<file path="config.mk">
export PLATFORM = asap7
export DESIGN_NAME = cpsr_cond_unit
export DESIGN_NICKNAME = d
export VERILOG_FILES = /design/src/rtl/cpsr_cond_unit.sv
export SDC_FILE = /design/constraint.sdc
export NUM_CORES = 1
export LEC_CHECK = 0
export ABC_AREA = 1
export ABC_CLOCK_PERIOD_IN_PS = 300
export BUFFER_PORTS_ARGS = -buffer_cell BUFx2_ASAP7_75t_R
export CAP_MARGIN = 20
export CORE_MARGIN = 1.5
export CORE_UTILIZATION = 52
export CORNER = TC
export DETAILED_ROUTE_END_ITERATION = 8
export PLACE_DENSITY = 0.81
export SYNTH_ARGS = -nofsm -noshare
export SYNTH_HDL_FRONTEND = slang
export SYNTH_SLANG_ARGS = --single-unit
</file>
<file path="constraint.sdc">
# times in ps, capacitances in fF
create_clock -name clk -period 300 [get_ports clk]
set_input_delay 15 -clock clk [delete_from_list [all_inputs] [get_ports clk]]
set_output_delay 15 -clock clk [all_outputs]
set_load 2 [all_outputs]
</file>
<file path="src/rtl/cpsr_cond_unit.sv">
// cpsr_cond_unit: NZCV flag register with forwarded condition evaluation for ID and registered pass bit for EX.
module cpsr_cond_unit (
    input  logic       clk,
    input  logic       reset,
    input  logic       stall,
    input  logic       flush,
    input  logic [3:0] id_cond,
    input  logic       ex_valid,
    input  logic       ex_s_bit,
    input  logic [3:0] ex_alu_op,
    input  logic       alu_n,
    input  logic       alu_z,
    input  logic       alu_c,
    input  logic       alu_v,
    input  logic       shifter_c,
    output logic [3:0] flags,
    output logic       alu_cin,
    output logic       id_cond_pass,
    output logic       ex_cond_pass,
    output logic       flags_wr
);
    logic       is_test;
    logic       is_arith;
    logic [3:0] next_flags;
    logic       n, z, c, v;

    // TST/TEQ/CMP/CMN (8..11) set flags regardless of the S bit
    assign is_test  = ex_alu_op[3:2] == 2'b10;
    assign is_arith = (ex_alu_op[3:1] inside {3'd1, 3'd2, 3'd3, 3'd5});
    assign flags_wr = ex_valid & ex_cond_pass & ~stall & (ex_s_bit | is_test);
    assign next_flags = !flags_wr ? flags :
                        is_arith  ? {alu_n, alu_z, alu_c, alu_v} :
                                    {alu_n, alu_z, shifter_c, flags[0]};
    assign {n, z, c, v} = next_flags;
    assign alu_cin = flags[1];

    // ID sees the flags EX is about to commit, so no bubble is needed
    always_comb begin
        id_cond_pass = 1'b0;
        case (id_cond)
            4'h0: id_cond_pass = z;
            4'h1: id_cond_pass = !z;
            4'h2: id_cond_pass = c;
            4'h3: id_cond_pass = !c;
            4'h4: id_cond_pass = n;
            4'h5: id_cond_pass = !n;
            4'h6: id_cond_pass = v;
            4'h7: id_cond_pass = !v;
            4'h8: id_cond_pass = c & !z;
            4'h9: id_cond_pass = !c | z;
            4'hA: id_cond_pass = n == v;
            4'hB: id_cond_pass = n != v;
            4'hC: id_cond_pass = !z & (n == v);
            4'hD: id_cond_pass = z | (n != v);
            4'hE: id_cond_pass = 1'b1;
            default: id_cond_pass = 1'b0;
        endcase
    end

    always_ff @(posedge clk) begin
        if (reset) begin
            flags        <= 4'b0000;
            ex_cond_pass <= 1'b0;
        end else begin
            flags        <= next_flags;
            ex_cond_pass <= flush ? 1'b0 : stall ? ex_cond_pass : id_cond_pass;
        end
    end
endmodule

</file>
# After elaboration in Yosys (flattened, before gate mapping)
# Index checks and enable logic that the tools add are counted.
[word_totals]
register_bits = 5
output_inout_bits = 8
wordCells = 42
[classes]
eq_ne = 21
mux = 3
bitwise = 9
n_reduce_logical = 7
[ops]
columns = ["op", "n"]
rows = [
  ["equality test 4 bit (second input constant)", 7],
  ["equality test 4 x 3 -> 1 bit (second input constant)", 4],
  ["case mux 1 bit (15 select lines)", 1],
  ["equality test 4 x 2 -> 1 bit (second input constant)", 2],
  ["equality test 3 x 2 -> 1 bit (second input constant)", 2],
  ["bitwise AND 1 bit", 5],
  ["equality test 4 x 1 -> 1 bit (second input constant)", 1],
  ["logical NOT 1 bit", 4],
  ["logical NOT 4 bit", 1],
  ["2-to-1 mux 4 bit", 1],
  ["nonzero test 4 bit", 1],
  ["equality test 3 x 1 -> 1 bit (second input constant)", 1],
  ["equality test 3 bit (second input constant)", 1],
  ["bitwise OR 1 bit", 3],
  ["equality test 2 bit (second input constant)", 1],
  ["2-to-1 mux 2 bit", 1],
  ["OR reduction 2 bit", 1],
  ["equality test 1 bit", 1],
  ["!= test 1 bit", 1],
  ["inverter 1 bit", 1],
]

# Logic depth before layout (Yosys ltp)
[logic_depth]
ltp_word = 7
ltp_mapped = 12
mapped_depth_nobuf = 11

# Least setup slack after synthesis
# Ideal clock, no wire load.
[synth_path]
path_type = "register to register"
start = "reg ex_cond_pass"
end = "reg ex_cond_pass"
setup_ps = 20.8
t_arrival_ps = 266.2
t_required_ps = 279.2
slack_ps = 13.0
stages_incl_launch_ff = 11
n_path_buf = 0
synth_period_minus_slack_ps = 287.0
path_cell_list = "DFFHQNx1 -> NOR3x1 -> NAND2x1 -> NAND2x1 -> NAND2x2 -> NOR2x1 -> OAI21x1 -> NAND2x1 -> OAI21x1 -> NOR3x1 -> AOI21x1"
[synth_via]
elab_chain_cells = 7
word_cells_on_any_way = 15
cone_classes = "eq/ne (2); mux (2); bitwise (7); reduce/logical (4)"
[synth_lines]
columns = ["element", "line_no", "source"]
rows = [
  ["from (decl)", "19", "output logic ex_cond_pass,"],
  ["from (signal assigned)", "66", "ex_cond_pass <= flush ? 1'b0 : stall ? ex_cond_pass : id_cond_pass;"],
  ["bitwise AND 1 bit * (3 in a row)", "30", "assign flags_wr = ex_valid & ex_cond_pass & ~stall & (ex_s_bit | is_test);"],
  ["2-to-1 mux 4 bit *", "31", "assign next_flags = !flags_wr ? flags :"],
  ["!= test 1 bit, or another cell as far along", "52, 54", ""],
  ["bitwise OR 1 bit, or another cell as far along", "54", "4'hD: id_cond_pass = z | (n != v);"],
  ["case mux 1 bit (15 select lines) *", "40", "case (id_cond)"],
]
# Mark *: on every way between the ends. The rest lies on a longest branch, timed or not.
# A chain may end at the register's enable or synchronous reset.

# Final worst setup path
[layout_path]
start = "reg ex_cond_pass"
end = "out id_cond_pass"
[layout_via]
elab_chain_cells = 7
word_cells_on_any_way = 15
cone_classes = "eq/ne (2); mux (2); bitwise (7); reduce/logical (4)"
[layout_lines]
columns = ["element", "line_no", "source"]
rows = [
  ["bitwise AND 1 bit * (3 in a row)", "30", ""],
  ["2-to-1 mux 4 bit *", "31", ""],
  ["!= test 1 bit, or another cell as far along", "52, 54", ""],
  ["bitwise OR 1 bit, or another cell as far along", "54", ""],
  ["case mux 1 bit (15 select lines) *", "40", ""],
  ["to (decl)", "18", "output logic id_cond_pass,"],
]
# Marked as above.

==> results_dict.tcl <==
set metrics [dict create \
    status "complete, but fails checks" \
    violations "setup timing" \
    critPathLaunchType "flop" \
    gp_congestion 0.487 \
    fp-row-count 17 \
    slew_headroom 0.773 \
    post-place-cells 178 \
    dpl_worst_slack_ps -7.90 \
    ys.warnings.count 1 \
    end_kind "primary output" \
    area_delta_synth_final_pct 34.4 \
    wl_um 235 \
    yosys.area_share.simple 0.422 \
    yosysTopAreaCellShare 0.178 \
    fmax_ghz 2.96 \
    clk_pin_slew_ps 13 \
    fin_crit_sh 1.13 \
    cts_max_level 1 \
    cpPeakStageDelay_ps 63 \
    setup_viol 1 \
    syn-instance-count 115 \
    grt_pass1_vias 1058 \
    rsz0062_at_grt "true" \
    die_area_um2 60.3 \
    dp_hpwl_um 210 \
    syn-mean-instance-area_um2 0.103 \
    final_layout_size_suffix_gt1_frac 0.344 \
    irDropWorstVdd_mv 1.77 \
    ios 27 \
    final_net_count 174 \
    worstPathArrival_ps 323 \
    synth_compound_area_frac 0.326 \
    crit_chain "NOR2x1, NAND2x1, NOR2x2, BUFx3, AOI21x1, AOI21x1, INVx1, OAI21x1, NAND2x1, NOR3x1, INVx1, BUFx3" \
    antenna_left 0 \
    synth_comb_area_leader "simple AND/OR/NAND/NOR gates" \
    p_per_area_nw_per_um2 4480 \
    grtUsageTotal 0.0519 \
    synth-adder-area-share 0 \
    hold_class "in2reg" \
    port_buffers 25 \
    drt_first_pass_iters 2 \
    synthDistinctLibCells 18 \
    overflow 0 \
    clock_sink_count 5 \
    hold_violations 0 \
    worst_slew_pin_slew_ps 72.7 \
    yosysTopAreaCell "OAI21x1" \
    leakagePower_uw 0.0148 \
    instances_no_fill 188 \
    via_count 1040 \
    die_width_um 7.77 \
    synth_nets 134 \
    initial_utilization 0.542 \
    yosysSeqAreaShare 0.123 \
    diodes 0 \
    report.final.slew_viol_count 0 \
    synth_area_leaders "OAI21x1 (18%), AOI21x1 (15%), NAND2x1 (13%)" \
    syn-cell-area_um2 11.8 \
    finalWorstSetupSlack_ps -37.9 \
    clk_latency_ps 36 \
    synthXorXnorAreaFrac 0.0148 \
    fin_crit_ps 338 \
    maxCapViolations 0 \
    crit_slowest_cell "DFFHQNx1" \
    cp_max_fo 8 \
    wl_per_cell_um 1.25 \
    drt-vias-per-instance 5.53 \
    drtIter0Drc 1 \
    core-area_um2 21.8 \
    required_ps 285 \
    dpl_cell_area_um2 15.0 \
    crit_type "reg2out" \
    numCtsBuffers 3 \
    drc_errors 0 \
    grt_pass1_wl_um 413 \
    stdcell_area_um2 15.9 \
    grt_max_degree 9 \
    cts_buffer_depth 2 \
    synth_seq_cells 5 \
    finClkSkew_ps 1.76 \
    cts_tree "built" \
    die_h_um 7.77 \
    cts-root-buf "BUFx2" \
]
[timing repair]
item / 4_1_cts / 5_1_grt
pin swaps: 7 / 5
gates cloned: 0 / 0
hold buffers: 1 / 0
endpoints found under the hold margin: 2 / 0
setup buffers: 3 / 3
gates resized for setup: 3 / 0
endpoints found under the setup margin: 1 / 2
[worst max-delay path: cells and delay by family (launching register included)]
| family | cells | cell delay [ps] |
|---|---|---|
| AOI/OAI and AO/OA | 3 | 48 |
| DFF | 1 | 63 |
| and+or+nand+nor | 5 | 100 |
| buffers and inverters | 4 | 73 |
[synth_stat cells]
cell	number
INVx1	21
OAI21x1	18
NAND2x1	17
AOI21x1	15
NOR2x1	13
DFFHQNx1	5
AND2x2	4
AND3x1	4
NOR3x1	4
OR3x1	3
BUFx2	2
NAND2x2	2
NAND3x1	2
BUFx6f	1
INVx2	1
INVx4	1
NOR2x2	1
XOR2x1	1
[layer usage]
metal / track usage / vias up / wire, um
M6: 0 / 0 / 0
M1: - / 440 / -
M5: 0.0219 / 0 / 15
M4: 0.0215 / 15 / 20
M3: 0.107 / 58 / 109
M7: 0 / - / 0
M2: 0.101 / 527 / 89
[cells in the final DEF (no fill, tap or decap)]
master / n
NOR2x2: 2
NAND2x2: 3
INVx4: 1
AOI21x1: 15
OR3x1: 3
NAND2x1: 16
DFFHQNx1: 5
BUFx2: 29
AND3x1: 4
OAI21x1: 18
AND2x2: 4
INVx2: 1
XOR2x1: 1
NOR2x1: 12
BUFx3: 13
NOR3x1: 4
NAND3x1: 2
INVx1: 21
[kinds of logic (layout without fill, tap and decap cells)]
family,after synthesis,after routing
flip-flops,5,5
buffers and inverters,26,65
AND/OR/NAND/NOR,50,50
AO/OA/AOI/OAI,33,33
XOR/XNOR,1,1
[final timing paths]
kind                              from                         to  slack, ps  cells past startpoint
min                              flush  ex_cond_pass$_SDFFE_PP0N_          2                      3
min reg2reg        flags[3]$_SDFF_PP0_        flags[3]$_SDFF_PP0_         81                      3
max reg2reg  ex_cond_pass$_SDFFE_PP0N_  ex_cond_pass$_SDFFE_PP0N_        0.1                     12
max          ex_cond_pass$_SDFFE_PP0N_               id_cond_pass        -38                     12
[cell type report]
class / count / area, um2
Multi-Input combinational cell: 84 / 9.13
Tap cell: 34 / 0.991
Sequential cell: 5 / 1.46
Timing Repair Buffer: 38 / 2.96
Fill cell: 116 / 5.92
Inverter: 23 / 1.06
Clock buffer: 4 / 0.292
[power breakdown]
part / total, uW / switching (uW) / internal, uW / leakage (uW)
Combinational: 28.4 / 16.7 / 11.7 / 0.0134
Sequential: 20.7 / 0.339 / 20.4 / 0.00110
Clock: 22.1 / 8.74 / 13.3 / 0.000273
Total: 71.1 / 25.8 / 45.4 / 0.0148
[through the flow]
stage          hold slack (ps)  TNS, ps  total power, uW  utilization
2_1_floorplan             12.4        0             39.4            -
5_1_grt                   1.06    -64.9             73.9        0.729
6_report                  2.21    -37.9             71.1        0.729
3_5_place_dp              39.6    -7.90             47.7        0.686
4_1_cts                   1.90    -44.3             71.3        0.721
3_3_place_gp              39.4    -5.14             47.5        0.686
[sequential cells by signal, indices dropped and copies added (netlist names)]
signal,flops
ex_cond_pass,1
flags,4
(Power assumes the default switching activity.)
